--- config.mk ---
export PLATFORM = asap7
export DESIGN_NAME = muldiv_controller_flat
export DESIGN_NICKNAME = d
export VERILOG_FILES = /design/src/rtl/muldiv_controller_if.sv /design/src/rtl/muldiv_controller.sv /design/src/flat_wrapper.sv
export SDC_FILE = /design/constraint.sdc
export NUM_CORES = 1
export LEC_CHECK = 0
export BUFFER_PORTS_ARGS = -buffer_cell BUFx4_ASAP7_75t_R
export CORE_ASPECT_RATIO = 0.75
export CORE_MARGIN = 1
export CORE_UTILIZATION = 29
export CORNER = WC
export CTS_BUF_LIST = BUFx16f_ASAP7_75t_R
export CTS_CLUSTER_SIZE = 14
export DETAILED_ROUTE_END_ITERATION = 7
export GPL_TIMING_DRIVEN = 0
export PLACE_DENSITY = 0.53
export SETUP_SLACK_MARGIN = 30.0
export SYNTH_ARGS = -nofsm -noshare
export SYNTH_HDL_FRONTEND = slang
export SYNTH_SLANG_ARGS = --single-unit
--- constraint.sdc ---
# times in ps, capacitances in fF
create_clock -name clk -period 1940 [get_ports clk]
set_input_delay 194 -clock clk [delete_from_list [all_inputs] [get_ports clk]]
set_output_delay 194 -clock clk [all_outputs]
set_load 2 [all_outputs]
--- src/rtl/muldiv_controller_if.sv ---
// Issue/result bundle between the execute/decode stages and the multiply-divide unit.
// The master side issues operations; the slave side (the unit) returns HI/LO and status.
interface muldiv_controller_if;
   logic        e_start_mul;
   logic        e_start_div;
   logic        e_signed;
   logic [31:0] e_a;
   logic [31:0] e_b;
   logic        d_hilo_read;
   logic        d_md_op;
   logic        md_abort;
   logic        busy;
   logic        md_stall;
   logic        done;
   logic        div_by_zero;
   logic [31:0] hi;
   logic [31:0] lo;

   modport master (
      output e_start_mul, e_start_div, e_signed, e_a, e_b, d_hilo_read, d_md_op, md_abort,
      input  busy, md_stall, done, div_by_zero, hi, lo
   );

   modport slave (
      input  e_start_mul, e_start_div, e_signed, e_a, e_b, d_hilo_read, d_md_op, md_abort,
      output busy, md_stall, done, div_by_zero, hi, lo
   );
endinterface

--- src/rtl/muldiv_controller.sv ---
// Iterative 32x32 multiply / 32/32 divide unit owning HI/LO: 34 edges from issue to result.
// Optional MULDIV_ABORT_EN lets md_abort cancel an in-flight operation.
module muldiv_controller (
   input  logic               clk,
   input  logic               reset,
   muldiv_controller_if.slave bus
);
   typedef enum logic [1:0] {IDLE, MUL, DIV, FIXUP} state_t;

   state_t      state, state_nx;
   logic [4:0]  cnt;
   logic [63:0] acc;      // mul: {partial sum, multiplier}; div: {remainder, dividend/quotient}
   logic [31:0] opb;
   logic        op_div;
   logic        neg_q;
   logic        neg_r;
   logic        b_zero;
   logic        abort;
   logic        start;

   logic [31:0] a_mag, b_mag;
   logic [32:0] mul_sum, div_trial;
   logic [63:0] acc_step, prod_fix;
   logic [31:0] q_fix, r_fix;

`ifdef MULDIV_ABORT_EN
   assign abort = bus.md_abort && (state != IDLE);
`else
   assign abort = 1'b0;
`endif

   assign start        = bus.e_start_mul || bus.e_start_div;
   assign bus.busy     = (state != IDLE);
   assign bus.md_stall = bus.busy & (bus.d_hilo_read | bus.d_md_op);

   always_comb begin
      a_mag = bus.e_a;
      b_mag = bus.e_b;
      if (bus.e_signed && bus.e_a[31]) a_mag = ~bus.e_a + 32'd1;
      if (bus.e_signed && bus.e_b[31]) b_mag = ~bus.e_b + 32'd1;
   end

   // One shift-add or one restoring-division step per edge.
   always_comb begin
      mul_sum   = {1'b0, acc[63:32]} + {1'b0, (acc[0] ? opb : 32'd0)};
      div_trial = {acc[63:32], acc[31]} - {1'b0, opb};
      acc_step  = acc;
      if (state == MUL)
         acc_step = {mul_sum, acc[31:1]};
      else if (div_trial[32])
         acc_step = {acc[62:0], 1'b0};
      else
         acc_step = {div_trial[31:0], acc[30:0], 1'b1};
   end

   // Division by zero falls out as remainder = |a|, so the remainder sign fixup restores a.
   always_comb begin
      prod_fix = neg_q ? (~acc + 64'd1) : acc;
      q_fix    = neg_q ? (~acc[31:0] + 32'd1) : acc[31:0];
      r_fix    = neg_r ? (~acc[63:32] + 32'd1) : acc[63:32];
      if (b_zero) q_fix = 32'hFFFF_FFFF;
   end

   always_comb begin
      state_nx = state;
      unique case (state)
         IDLE: begin
            if (bus.e_start_mul)      state_nx = MUL;
            else if (bus.e_start_div) state_nx = DIV;
         end
         MUL, DIV: if (cnt == 5'd31) state_nx = FIXUP;
         FIXUP:    state_nx = IDLE;
         default:  state_nx = IDLE;
      endcase
      if (abort) state_nx = IDLE;
   end

   always_ff @(posedge clk or negedge reset) begin
      if (!reset) state <= IDLE;
      else        state <= state_nx;
   end

   always_ff @(posedge clk or negedge reset) begin
      if (!reset) begin
         cnt             <= '0;
         acc             <= '0;
         opb             <= '0;
         op_div          <= 1'b0;
         neg_q           <= 1'b0;
         neg_r           <= 1'b0;
         b_zero          <= 1'b0;
         bus.hi          <= '0;
         bus.lo          <= '0;
         bus.done        <= 1'b0;
         bus.div_by_zero <= 1'b0;
      end else begin
         bus.done <= 1'b0;
         if (state == IDLE) begin
            if (start) begin
               op_div <= !bus.e_start_mul;
               acc    <= {32'd0, a_mag};
               opb    <= b_mag;
               cnt    <= '0;
               neg_q  <= bus.e_signed && (bus.e_a[31] ^ bus.e_b[31]);
               neg_r  <= bus.e_signed && bus.e_a[31];
               b_zero <= (bus.e_b == 32'd0);
            end
         end else if (!abort) begin
            if (state == FIXUP) begin
               bus.done <= 1'b1;
               if (op_div) begin
                  bus.hi          <= r_fix;
                  bus.lo          <= q_fix;
                  bus.div_by_zero <= b_zero;
               end else begin
                  bus.hi <= prod_fix[63:32];
                  bus.lo <= prod_fix[31:0];
               end
            end else begin
               acc <= acc_step;
               cnt <= cnt + 5'd1;
            end
         end
      end
   end
endmodule

--- src/flat_wrapper.sv ---
// flat-port wrapper written by rule: the top's interface ports become plain ports
module muldiv_controller_flat 
  (clk, reset, bus_e_start_mul, bus_e_start_div, bus_e_signed, bus_e_a, bus_e_b, bus_d_hilo_read, bus_d_md_op, bus_md_abort, bus_busy, bus_md_stall, bus_done, bus_div_by_zero, bus_hi, bus_lo);
  muldiv_controller_if bus_i ();
  input  logic clk;
  input  logic reset;
  input wire logic [$bits(bus_i.e_start_mul)-1:0] bus_e_start_mul;
  input wire logic [$bits(bus_i.e_start_div)-1:0] bus_e_start_div;
  input wire logic [$bits(bus_i.e_signed)-1:0] bus_e_signed;
  input wire logic [$bits(bus_i.e_a)-1:0] bus_e_a;
  input wire logic [$bits(bus_i.e_b)-1:0] bus_e_b;
  input wire logic [$bits(bus_i.d_hilo_read)-1:0] bus_d_hilo_read;
  input wire logic [$bits(bus_i.d_md_op)-1:0] bus_d_md_op;
  input wire logic [$bits(bus_i.md_abort)-1:0] bus_md_abort;
  output wire logic [$bits(bus_i.busy)-1:0] bus_busy;
  output wire logic [$bits(bus_i.md_stall)-1:0] bus_md_stall;
  output wire logic [$bits(bus_i.done)-1:0] bus_done;
  output wire logic [$bits(bus_i.div_by_zero)-1:0] bus_div_by_zero;
  output wire logic [$bits(bus_i.hi)-1:0] bus_hi;
  output wire logic [$bits(bus_i.lo)-1:0] bus_lo;
  assign bus_i.e_start_mul = bus_e_start_mul;
  assign bus_i.e_start_div = bus_e_start_div;
  assign bus_i.e_signed = bus_e_signed;
  assign bus_i.e_a = bus_e_a;
  assign bus_i.e_b = bus_e_b;
  assign bus_i.d_hilo_read = bus_d_hilo_read;
  assign bus_i.d_md_op = bus_d_md_op;
  assign bus_i.md_abort = bus_md_abort;
  assign bus_busy = bus_i.busy;
  assign bus_md_stall = bus_i.md_stall;
  assign bus_done = bus_i.done;
  assign bus_div_by_zero = bus_i.div_by_zero;
  assign bus_hi = bus_i.hi;
  assign bus_lo = bus_i.lo;
  muldiv_controller u_core (.clk(clk), .reset(reset), .bus(bus_i));
endmodule
After elaboration in Yosys (flattened, before gate mapping)
Index checks and enable logic that the tools add are counted.
{"block": "word_totals", "ff_bits": 173, "in_bits": 72, "out_inout_bits": 68}
{"block": "op_classes", "n_mux": 23, "n_addsub": 8, "n_eq_ne": 8, "bitwise_logic": 9, "reduce_logical": 14}
{"op": "$mux W64", "n": 6}
{"op": "$mux W32", "n": 8}
{"op": "$add A32 B1 Y32 const B", "n": 4}
{"op": "$not A32 Y32", "n": 4}
{"op": "$add A64 B1 Y64 const B", "n": 1}
{"op": "$not A64 Y64", "n": 1}
{"op": "$add A32 B32 Y33", "n": 1}
{"op": "$sub A33 B32 Y33", "n": 1}
{"op": "$logic_not A32 Y1", "n": 1}
{"op": "$mux W5", "n": 3}
{"op": "$reduce_and A2 Y1", "n": 4}
{"op": "$mux W2", "n": 3}
{"op": "$ne A2 B1 Y1 const B", "n": 3}
{"op": "$pmux W2 S3", "n": 1}
{"op": "$add A5 B1 Y5 const B", "n": 1}
{"op": "$eq A5 B5 Y1 const B", "n": 1}
{"op": "$eq A2 B2 Y1 const B", "n": 2}
{"op": "$logic_and A1 B1 Y1", "n": 3}
{"op": "$ne A3 B3 Y1 const B", "n": 1}
{"op": "$reduce_and A3 Y1", "n": 1}
{"op": "$eq A2 B1 Y1 const B", "n": 1}
{"op": "$logic_not A2 Y1", "n": 1}
{"op": "$mux W1", "n": 2}
{"op": "$reduce_bool A2 Y1", "n": 1}
{"op": "other kinds (7)", "n": 7}

Depth between registers and ports, before layout
Gate-level depths: netlist (run 1).
{"block": "logic_depth", "ltp_word": 5, "mapped_depth": 19}

Worst setup path before layout (run 1)
Ideal clock, no wire load.
{"block": "synth_path", "path_type": "reg-to-reg", "start": "register u_core.acc[0]", "end": "register u_core.acc[61]", "path_slack_ps": 970.8, "synth_period_minus_slack_ps": 969.2, "stages_incl_launch_ff": 20, "setup_time_ps": 34.4, "arrival_time_ps": 934.9, "required_time_ps": 1905.6, "cell_sequence": "DFFASRHQNx1 BUFx2 BUFx2 BUFx2 BUFx2 BUFx2 BUFx2 OR2x2 FAx1 INVx1 OR4x1 OA21x2 AO21x1 AND4x1 OA211x2 OA21x2 OA211x2 XNOR2x2 AND2x2 OA22x2"}
{"block": "synth_between", "elab_chain_cells": 5}
{"element": "start: declaration", "line_no": "muldiv_controller.sv:12", "text": "logic [63:0] acc;"}
{"element": "start signal: assignment", "line_no": "muldiv_controller.sv:101", "text": "acc <= {32'd0, a_mag};"}
{"element": "start signal: assignment", "line_no": "muldiv_controller.sv:120", "text": "acc <= acc_step;"}
{"element": "$mux W32", "line_no": "muldiv_controller.sv:45", "text": "mul_sum = {1'b0, acc[63:32]} + {1'b0, (acc[0] ? opb : 32'd0)};"}
{"element": "$add A32 B32 Y33", "line_no": "muldiv_controller.sv:45"}
{"element": "$mux W64", "line_no": "muldiv_controller.sv:48", "text": "if (state == MUL)"}
{"element": "$mux W64", "line_no": "muldiv_controller.sv:109", "text": "if (state == FIXUP) begin"}
{"element": "$mux W64", "line_no": "muldiv_controller.sv:98", "text": "if (state == IDLE) begin"}
Every way passes these cells. The select of a mux whose other input is x is not followed.
A chain may end at the register's enable or synchronous reset.

Worst setup path after layout (run 1)
Same ends and word-level chain as after synthesis.

==> metrics.cfg, run 1 <==
[setup_path]
critPathKind = reg2reg
worstSetupEndpointType = flip-flop
worstPathRequired_ps = 1998
start_kind = flip-flop
arrival_ps = 1206
crit_fanout = 10

[floorplanning]
dieArea_sq_um = 991
die_h_microns = 27.5
ios = 140
coreArea_sq_um = 862
die_w_microns = 36.0
rows = 94
start_util_pct = 29.2

[global_routing]
grt_overflow = 0
grt_pass1_vias = 17900
grt_pass1_wl_microns = 11300
grt_use_total_pct = 9.38
grt_max_degree = 67

[clocking]
clock_latency_ps = 93
clock_sinks = 173
ctsRootBufferMaster = BUFx16f
ctsHoldBuffers = 0
ctsHtreeMaxLevel = 4
post_cts_resized = 0
cts_tree = built
cts_made_buffers = 17
path_clk_slew_ps = 20
postCtsSetupBuffers = 0
cts_buffer_depth = 2

[power]
peakVddDrop_v = 0.00103
power_mw = 1.19
p_per_area_mw_per_mm2 = 4120
p_leak_nw = 3030

[timing]
worst-slew-pin-transition_ps = 154
whs_ps = 83.3
slew_violations = 0
timing.fmax_mhz = 871
period_needed_ps = 1149
hold_viol = 0
worst_slack_ps = 791
rsz0062_at_grt = no
relSlewSlack_pct = 52.0
finClkSkew_ps = 8.84
period_share_pct = 59.2
fin_tns_setup_ps = 0
setup_viol = 0

[synth]
synth_cells = 1969
seq_area_frac_synth_pct = 26.0
async_reset_ff_share_pct = 100
synth-seq-cells = 173
synth-simple-area-share_pct = 22.4
synth_xor_area_share_pct = 16.6
yosys_warnings = 1
synth_ff_type = DFFASRHQNx1
yosysTopAreaCellShare_pct = 26.0
avgSynthCellArea_sq_um = 0.128
synth_fa_ha_area_share_pct = 1.57
synth_compound_area_share_pct = 26.3
syn_area_sq_um = 252
ys_types = 49
synth_area_leader_cell = DFFASRHQNx1
synth_comb_area_leader = compound AO/OA/AOI/OAI gates
synthTopCellsByArea = DFFASRHQNx1 26%, XNOR2x2 15%, AND2x2 6.5%

[route]
vias = 21200
avgViaCountPerCell = 8.30
antenna_left = 0
dr.pass1.iters = 4
drc = 0
routed_wl_microns = 7930
wire_per_inst_microns = 3.11
drt_iter0_drc = 564

[worst_hold_path]
min_path_type = reg2reg

[placement]
io_buffer_count = 138
dp_hpwl_microns = 6340
dp_worst_setup_slack_ps = 814
place_congestion = 0.606

[final_layout]
num_antenna_cells = 0
utilization_pct = 33.5
area_delta_synth_final_pct = 14.8
nFillCells = 4132
drive_gt1_share_pct = 48.3
fin_nets = 2375

[run_status]
status = completed

[job]
maxCapViolCount = 0

[through the flow]
step	std cells	cell area [sq um]
floorplan	2141	259
global placement	2515	280
detailed placement	2518	281
CTS	2550	289
global route	2550	289
finish	2550	289
[path summary, 6_finish.rpt]
check / start / endpoint / slack, ps / cells after the start
hold / removal: u_core.bus.lo[22] / u_core.bus.lo[22] / 83 / 1
setup reg to reg: u_core.acc[0] / u_core.acc[61] / 791 / 19
setup / recovery: u_core.acc[0] / u_core.acc[61] / 791 / 19
min in group asynchronous: reset / u_core.opb[7] / 104 / 1
hold reg to reg: u_core.bus.lo[22] / u_core.bus.lo[22] / 83 / 1
max in group asynchronous: reset / u_core.bus.lo[6] / 1629 / 3
[layout by cell type (no fill, tap or decap), types with 27 or more instances in the layout]
cell type and n:
BUFx2 154, AO21x1 172, AOI21x1 52, OA21x2 151, OA222x2 31, AOI22x1 33
AND4x1 29, OR2x2 72, TIEHIx1 173, OR3x1 61, MAJx2 27, XNOR2x2 234
DFFASRHQNx1 173, INVx1 147, NAND2x1 87, AND3x1 68, AND2x2 186, NOR2x1 60
BUFx4 137
[power breakdown]
group	internal [mW]	switching (mW)
clock network	0.0511	0.0417
registers	0.151	0.0357
logic	0.485	0.424
[flip-flops by register name (all words and copies together), names as in the netlist, 2 cells and up]
register,flops
u_core.bus.hi,32
u_core.bus.lo,32
u_core.state,2
u_core.acc,64
u_core.cnt,5
u_core.opb,32
[cell usage after synthesis (2+ instances only)]
cell type	count
AO221x1	22
OA211x2	24
AOI211x1	6
OAI21x1	25
OR4x1	20
AND2x2	186
AND4x1	29
OR3x1	61
AOI21x1	52
FAx1	2
AOI22x1	33
OA222x2	31
OR3x2	2
MAJx2	27
AND5x1	16
DFFASRHQNx1	173
XNOR2x2	234
XOR2x2	25
AO22x1	11
AO211x2	3
INVx1	146
AO21x1	172
INVx2	2
NAND2x1	87
OA21x2	151
OA31x2	2
OR5x1	13
AO32x1	22
NOR2x1	60
OA22x2	8
NAND3x1	2
OR4x2	3
BUFx2	154
OR2x2	72
AND3x1	68
AO222x2	12
[layer usage]
metal | up-vias | global-route usage, % | routed length [microns]
M1 | 7345 | - | -
M2 | 12100 | 24.7 | 3450
M3 | 1498 | 16.3 | 3400
M4 | 181 | 3.12 | 870
M5 | 4 | 2.07 | 202
M6 | 0 | 0 | 0
M7 | - | 0 | 0
[layout make-up]
| type | count | area [sq um] | share of cell area (%) |
|---|---|---|---|
| Multi-Input combinational cell | 1491 | 168 | 58.2 |
| Sequential cell | 173 | 65.6 | 22.7 |
| Timing Repair Buffer | 141 | 15.2 | 5.27 |
| Buffer | 155 | 11.3 | 3.92 |
| Tie cell | 173 | 7.57 | 2.62 |
| Tap cell | 236 | 6.88 | 2.38 |
| Inverter | 149 | 6.58 | 2.27 |
| Clock buffer | 17 | 5.45 | 1.89 |
| Clock inverter | 15 | 2.23 | 0.772 |
[worst max-delay path, cell delays in order, from the launching register on]
cell         delay (ps)
DFFASRHQNx1          94
BUFx2                62
BUFx2                73
BUFx2                72
BUFx2                72
BUFx2                74
BUFx2                80
OR2x2                52
FAx1                 46
INVx1                41
AO21x1               39
AO221x1              50
AO21x1               42
AND4x1               34
OA211x2              59
OA21x2               51
OA211x2              52
XNOR2x2              44
AND2x2               27
OA22x2               32
[cell families after synthesis]
kind of cell	count (synthesis)
and+or+nand+nor	622
AOI/OAI and AO/OA	580
buffers and inverters	304
xor gates and xnor gates	260
DFF	173
adders and majority gates	29
other	1
Power figures use the tool's default switching activity.
==> run 2, diff against run 1 <==
--- a/config.mk
+++ b/config.mk
@@ -14,7 +14,7 @@
 export CTS_CLUSTER_SIZE = 14
 export DETAILED_ROUTE_END_ITERATION = 7
 export GPL_TIMING_DRIVEN = 0
-export PLACE_DENSITY = 0.53
+export PLACE_DENSITY = 0.55
 export SETUP_SLACK_MARGIN = 30.0
 export SYNTH_ARGS = -nofsm -noshare
 export SYNTH_HDL_FRONTEND = slang
==> constraint.sdc (replaced) <==
# times in ps, capacitances in fF
create_clock -name clk -period 980 [get_ports clk]
set_input_delay 98 -clock clk [delete_from_list [all_inputs] [get_ports clk]]
set_output_delay 98 -clock clk [all_outputs]
set_load 2 [all_outputs]
==> run 2 against run 1 <==
  * Die area did not move
  * Final cell count barely moved
  * Cell area rose by 0.22%
  * Sequential share of layout area fell by 0.050 points
  * Clock power rose by 92%
  * Maximum frequency rose by 23%
==> metrics.cfg, run 2 (synthesized netlist as in run 1, its figures left out) <==
[run_status]
status = completed

[route]
dr.pass1.iters = 4  ; unchanged
avgViaCountPerCell = 8.22  ; -1.0%
wl_m3_microns = 3260  ; -4.3%
wl_m2_microns = 3380  ; -1.9%
m4_length_microns = 875  ; +0.57%
routed_wl_microns = 7800  ; -1.6%
drt_iter0_drc = 559  ; -0.89%
vias = 21000  ; -0.98%
wire_per_inst_microns = 3.06  ; -1.6%
drc = 0  ; unchanged
antenna_left = 0  ; unchanged

[clocking]
cts_tree = built
clock_latency_ps = 96  ; +3 ps
ctsHtreeMaxLevel = 4  ; unchanged
clock_sinks = 173  ; unchanged
ctsHoldBuffers = 0  ; unchanged
path_clk_slew_ps = 21  ; about the same
ctsRootBufferMaster = BUFx16f
cts_buffer_depth = 2  ; unchanged
cts_made_buffers = 17  ; unchanged

[setup_path]
start_kind = flip-flop
crit_fanout = 19  ; +9
cpMostUsedCell = BUFx6f
worstSetupEndpointType = flip-flop
r2r_cells = 18  ; -1
critPathMaxStageDelay_ps = 103  ; +8 ps
arrival_ps = 991  ; -215 ps
r2r-start = u_core.acc[0]
crit_path_cell_trace = BUFx6f > BUFx4f > BUFx6f > BUFx12f > BUFx6f > OR2x2 > FAx1 > INVx1 > OR4x1 > OA21x2 > AO21x1 > AND4x1 > OA211x2 > OA21x2 > OA211x2 > XNOR2x2 > AND2x2 > OA22x2
critPathBufInv = 6  ; -1
critPathKind = reg2reg
r2r_setup_slack_ps = 49  ; -742 ps
crit_slowest_cell = DFFASRHQNx1
rr_endpoint = u_core.acc[61]
worstPathRequired_ps = 1040  ; -957 ps
crit_family = compound AO/OA/AOI/OAI gates

[power]
p_leak_nw = 3040  ; +0.36%
p_per_area_mw_per_mm2 = 8100  ; +97%
power_mw = 2.35  ; +97%
cell_internal_pwr_mw = 1.36  ; +98%
p_comb_share_pct = 76.6  ; about the same
switching_share_pct = 41.8  ; -0.27 points
pwr-share-seq_pct = 15.8  ; about the same
switchingPower_mw = 0.981  ; +96%
peakVddDrop_v = 0.00210  ; +100%
clock_power_share_pct = 7.6  ; -0.2 points

[final_layout]
area_delta_synth_final_pct = 15.1
nFillCells = 4145  ; +0.31%
layout_common_cells = 234 x XNOR2x2, 186 x AND2x2, 173 x DFFASRHQNx1, 173 x TIEHIx1, 172 x AO21x1
fin_cells = 2551  ; +0.039%
finalInstanceArea_sq_um = 290  ; +0.22%
drive_gt1_share_pct = 48.3  ; +0.066 points
final_common_cell = XNOR2x2
largest_reg_flops = 64  ; unchanged
fin_nets = 2377  ; +0.084%
regMostFlops = u_core.acc
num_antenna_cells = 0  ; unchanged

[timing]
rsz0062_at_grt = no
whs_ps = 13.2  ; -70.1 ps
period_share_pct = 95.0  ; +36 points
finClkSkew_ps = 13.8  ; +4.98 ps
timing.fmax_mhz = 1070  ; +23%
hold_viol = 0  ; unchanged
relSlewSlack_pct = 50.2  ; -1.7 points
slew_violations = 0  ; unchanged
setup_viol = 0  ; unchanged
worst-slew-pin-transition_ps = 159  ; +5.47 ps
period_needed_ps = 931  ; -218 ps
fin_tns_setup_ps = 0  ; unchanged

[placement]
placed_area_sq_um = 282  ; about the same
io_buffer_count = 138  ; unchanged
dp_hpwl_microns = 6310  ; -0.57%
place_congestion = 0.614  ; +1.4%
dp.cells = 2518  ; unchanged

[floorplanning]
rows = 94  ; unchanged
die_h_microns = 27.5  ; unchanged
dieArea_sq_um = 991  ; unchanged
ios = 140  ; unchanged
coreArea_sq_um = 862  ; unchanged
die_w_microns = 36.0  ; unchanged
start_util_pct = 29.2  ; unchanged

[global_routing]
grt_use_total_pct = 9.23  ; -0.14 points
grt_pass1_vias = 17900  ; -0.13%
grt_overflow = 0  ; unchanged
grt_max_degree = 54  ; -19%
grt_pass1_wl_microns = 11100  ; -1.5%

[worst_hold_path]
min_path_type = in2async

[job]
maxCapViolCount = 0  ; unchanged

-- run 2: cell types whose count changed in the layout (fill, tap and decap cells not counted), moves of 2 or more --
cell          delta
INVx6            -4
BUFx2            -3
BUFx6f           +3
CKINVDCx5p33     +2
INVx3            +2
INVx5            +2
INVx8            -2
-- run 2: repair_timing --
action                     CTS  global route
setup buffers                2             1
setup endpoints to repair   13             3
pin swaps                    1             1
resized for setup           11             3
-- run 2: cell type report --
cell class | count | area, sq um | share of cell area, %
multi-input cells | 1491 | 168 | 58.1
clock inverters | 14 | 2.16 | 0.745
inverters | 149 | 6.58 | 2.27
well taps | 236 | 6.88 | 2.38
flip-flops and latches | 173 | 65.6 | 22.6
plain buffers | 154 | 11.7 | 4.05
repair buffers | 144 | 15.6 | 5.37
tie cells | 173 | 7.57 | 2.61
clock buffers | 17 | 5.45 | 1.88
-- run 2: power groups by stage --
| stage | logic, mW | clock network [mW] | registers, mW |
|---|---|---|---|
| 2_1_floorplan | 1.49 | 0 | 0.359 |
| 3_3_place_gp | 1.77 | 0 | 0.373 |
| 3_5_place_dp | 1.78 | 0 | 0.373 |
| 4_1_cts | 1.79 | 0.181 | 0.370 |
| 5_1_grt | 1.87 | 0.187 | 0.376 |
| 6_report | 1.80 | 0.179 | 0.370 |
-- run 2: routing by layer --
layer  share of wire, %  global-route usage (%)  up-vias
M1                    -                       -     7348
M2                   43                    24.4    11900
M3                   42                    15.6     1525
M4                   11                    2.92      187
M5                  3.6                    2.72        6
M6                0.051                       0        0
M7                    0                       0        -
-- run 2: metrics by stage --
stage,worst slack (ps),utilization (%)
after floorplan,32.0,-
after global placement,-117,32.5
after detailed placement,-122,32.7
after CTS,35.7,33.6
after global routing,34.6,33.6
final,49.1,33.6
-- run 2: worst max-delay path by stage --
stage / endpoint / cells past startpoint / from
final: u_core.acc[61] / 18 / u_core.acc[0]
after global routing: u_core.acc[61] / 18 / u_core.acc[0]
after CTS: u_core.acc[61] / 18 / u_core.acc[0]
after detailed placement: u_core.acc[61] / 19 / u_core.acc[0]
after global placement: u_core.acc[61] / 19 / u_core.acc[0]
after floorplan: u_core.acc[61] / 19 / u_core.acc[0]
==> run 3, diff against run 2 <==
--- a/config.mk
+++ b/config.mk
@@ -6,7 +6,7 @@
 export NUM_CORES = 1
 export LEC_CHECK = 0
 export BUFFER_PORTS_ARGS = -buffer_cell BUFx4_ASAP7_75t_R
-export CORE_ASPECT_RATIO = 0.75
+export CORE_ASPECT_RATIO = 0.7
 export CORE_MARGIN = 1
 export CORE_UTILIZATION = 29
 export CORNER = WC
@@ -14,7 +14,7 @@
 export CTS_CLUSTER_SIZE = 14
 export DETAILED_ROUTE_END_ITERATION = 7
 export GPL_TIMING_DRIVEN = 0
-export PLACE_DENSITY = 0.55
+export PLACE_DENSITY = 0.47
 export SETUP_SLACK_MARGIN = 30.0
 export SYNTH_ARGS = -nofsm -noshare
 export SYNTH_HDL_FRONTEND = slang
==> run 3 against run 2 <==
  * Worst hold slack lost 3.1 ps
  * Sequential share of layout area shrank 0.059 points
  * Register-to-register slack gained 9 ps
  * Critical path depth is the same
  * Non-clock buffer count grew 1
  * First-iteration DRC count grew 13%
  * Largest power group unchanged
==> metrics.cfg, run 3 (synthesized netlist as in run 1, its figures left out) <==
[worst_hold_path]
min_path_type = in2async

[route]
drc = 0  ; unchanged
drt_iter0_drc = 632  ; +13%
avgViaCountPerCell = 8.25  ; +0.39%
vias = 21000  ; +0.16%
dr.pass1.iters = 4  ; unchanged
wire_per_inst_microns = 3.25  ; +6.2%
antenna_left = 0  ; unchanged
routed_wl_microns = 8270  ; +5.9%

[placement]
io_buffer_count = 138  ; unchanged
dp_hpwl_microns = 6630  ; +5.1%
dp_worst_setup_slack_ps = -141  ; -19.1 ps
place_congestion = 0.602  ; -2.1%

[global_routing]
grt_pass1_wl_microns = 11700  ; +5.1%
grt_overflow = 0  ; unchanged
grtUsagem2_pct = 26.9  ; +2.5 points
grt_util_m4_pct = 2.54  ; -0.38 points
grt_use_m3_pct = 17.0  ; +1.4 points
grt_pass1_vias = 18100  ; +1.2%
grt_max_degree = 59  ; +9.3%
grt_use_total_pct = 9.84  ; +0.60 points
busiest_layer = M2

[final_layout]
largest_reg_flops = 64  ; unchanged
area_delta_synth_final_pct = 15.4
utilization_pct = 33.6  ; about the same
fin_nets = 2378  ; +0.042%
drive_gt1_share_pct = 48.4  ; about the same
regMostFlops = u_core.acc
regArea_sq_um = 65.6  ; unchanged
layout_common_cells = 234 x XNOR2x2, 186 x AND2x2, 173 x DFFASRHQNx1, 173 x TIEHIx1, 172 x AO21x1
final_common_cell = XNOR2x2
nFillCells = 4226  ; +2.0%
num_antenna_cells = 0  ; unchanged
multi_input_area_sq_um = 168  ; unchanged

[timing]
fin_tns_setup_ps = 0  ; unchanged
hold_viol = 0  ; unchanged
worst_slack_ps = 58.1  ; +8.97 ps
finClkSkew_ps = 9.58  ; -4.25 ps
whs_ps = 10.1  ; -3.06 ps
period_needed_ps = 922  ; -8.97 ps
relSlewSlack_pct = 51.4  ; +1.2 points
slew_violations = 0  ; unchanged
period_share_pct = 94.1  ; -0.92 points
worst-slew-pin-transition_ps = 155  ; -3.78 ps
rsz0062_at_grt = no
timing.fmax_mhz = 1080  ; +0.97%
setup_viol = 0  ; unchanged

[setup_path]
worstSetupEndpointType = flip-flop
arrival_ps = 985  ; -6 ps
start_kind = flip-flop
worstPathRequired_ps = 1043  ; +3 ps
critPathKind = reg2reg
crit_fanout = 19  ; unchanged

[floorplanning]
dieArea_sq_um = 992  ; about the same
coreArea_sq_um = 864  ; +0.19%
ios = 140  ; unchanged
die_w_microns = 37.2  ; +3.3%
rows = 91  ; -3.2%
start_util_pct = 29.2  ; -0.057 points
die_h_microns = 26.7  ; -3.1%

[clocking]
cts_made_buffers = 17  ; unchanged
cts_tree = built
ctsHoldBuffers = 0  ; unchanged
path_clk_slew_ps = 20  ; about the same
ctsHtreeMaxLevel = 4  ; unchanged
ctsRootBufferMaster = BUFx16f
cts_buffer_depth = 2  ; unchanged
clock_sinks = 173  ; unchanged
clock_latency_ps = 93  ; -3 ps

[power]
peakVddDrop_v = 0.00245  ; +17%
p_per_area_mw_per_mm2 = 8160  ; +0.73%
power_mw = 2.37  ; +0.99%
p_leak_nw = 3060  ; +0.44%

[run_status]
status = completed

[job]
maxCapViolCount = 0  ; unchanged

run 3: final timing paths:
kind / startpoint / endpoint / slack (ps) / cells past startpoint
max reg2reg: u_core.acc[0] / u_core.acc[61] / 58 / 18
min: reset / u_core.opb[6] / 10 / 1
max in group asynchronous: reset / u_core.bus.lo[4] / 763 / 3
min in group clk: bus_e_b[15] / u_core.opb[15] / 58 / 3
min reg2reg: u_core.bus.lo[4] / u_core.bus.lo[4] / 84 / 1
max: u_core.acc[0] / u_core.acc[61] / 58 / 18
run 3: what timing repair did:
item	4_1_cts	5_1_grt
pin swaps	0	2
setup endpoints to repair	13	4
resized for setup	11	6
setup buffers	1	3
run 3: area by class of cell:
cell class	instances	area share (%)
Timing Repair Buffer	145	5.43
Tap cell	228	2.29
Clock inverter	15	1.00
Inverter	149	2.26
Buffer	154	4.05
Multi-Input combinational cell	1491	57.9
Tie cell	173	2.60
Sequential cell	173	22.6
Clock buffer	17	1.88
run 3: power by group:
part           total [mW]  switching (mW)  leakage (nW)  internal [mW]
Sequential          0.371          0.0708           424          0.299
Clock               0.188          0.0861           151          0.102
Combinational        1.81           0.843          2480          0.967
run 3: metrics by stage:
step                      cells  area [sq um]
after global routing       2545           291
after global placement     2507           280
after CTS                  2542           290
after floorplan            2141           259
final                      2545           291
after detailed placement   2510           281
run 3: critical path: stages, from the launching register on:
cell	delay, ps
DFFASRHQNx1	100
BUFx6f	45
BUFx6f	43
BUFx6f	44
BUFx12f	41
BUFx6f	38
OR2x2	44
FAx1	48
INVx1	40
OR4x1	63
OA21x2	30
AO21x1	38
AND4x1	34
OA211x2	61
OA21x2	52
OA211x2	53
XNOR2x2	44
AND2x2	27
OA22x2	32
run 3: layer usage:
layer / wire length (microns) / up-vias
M7: 5 / -
M6: 0 / 2
M5: 190 / 2
M4: 741 / 170
M3: 3480 / 1371
M2: 3850 / 12100
M1: - / 7352
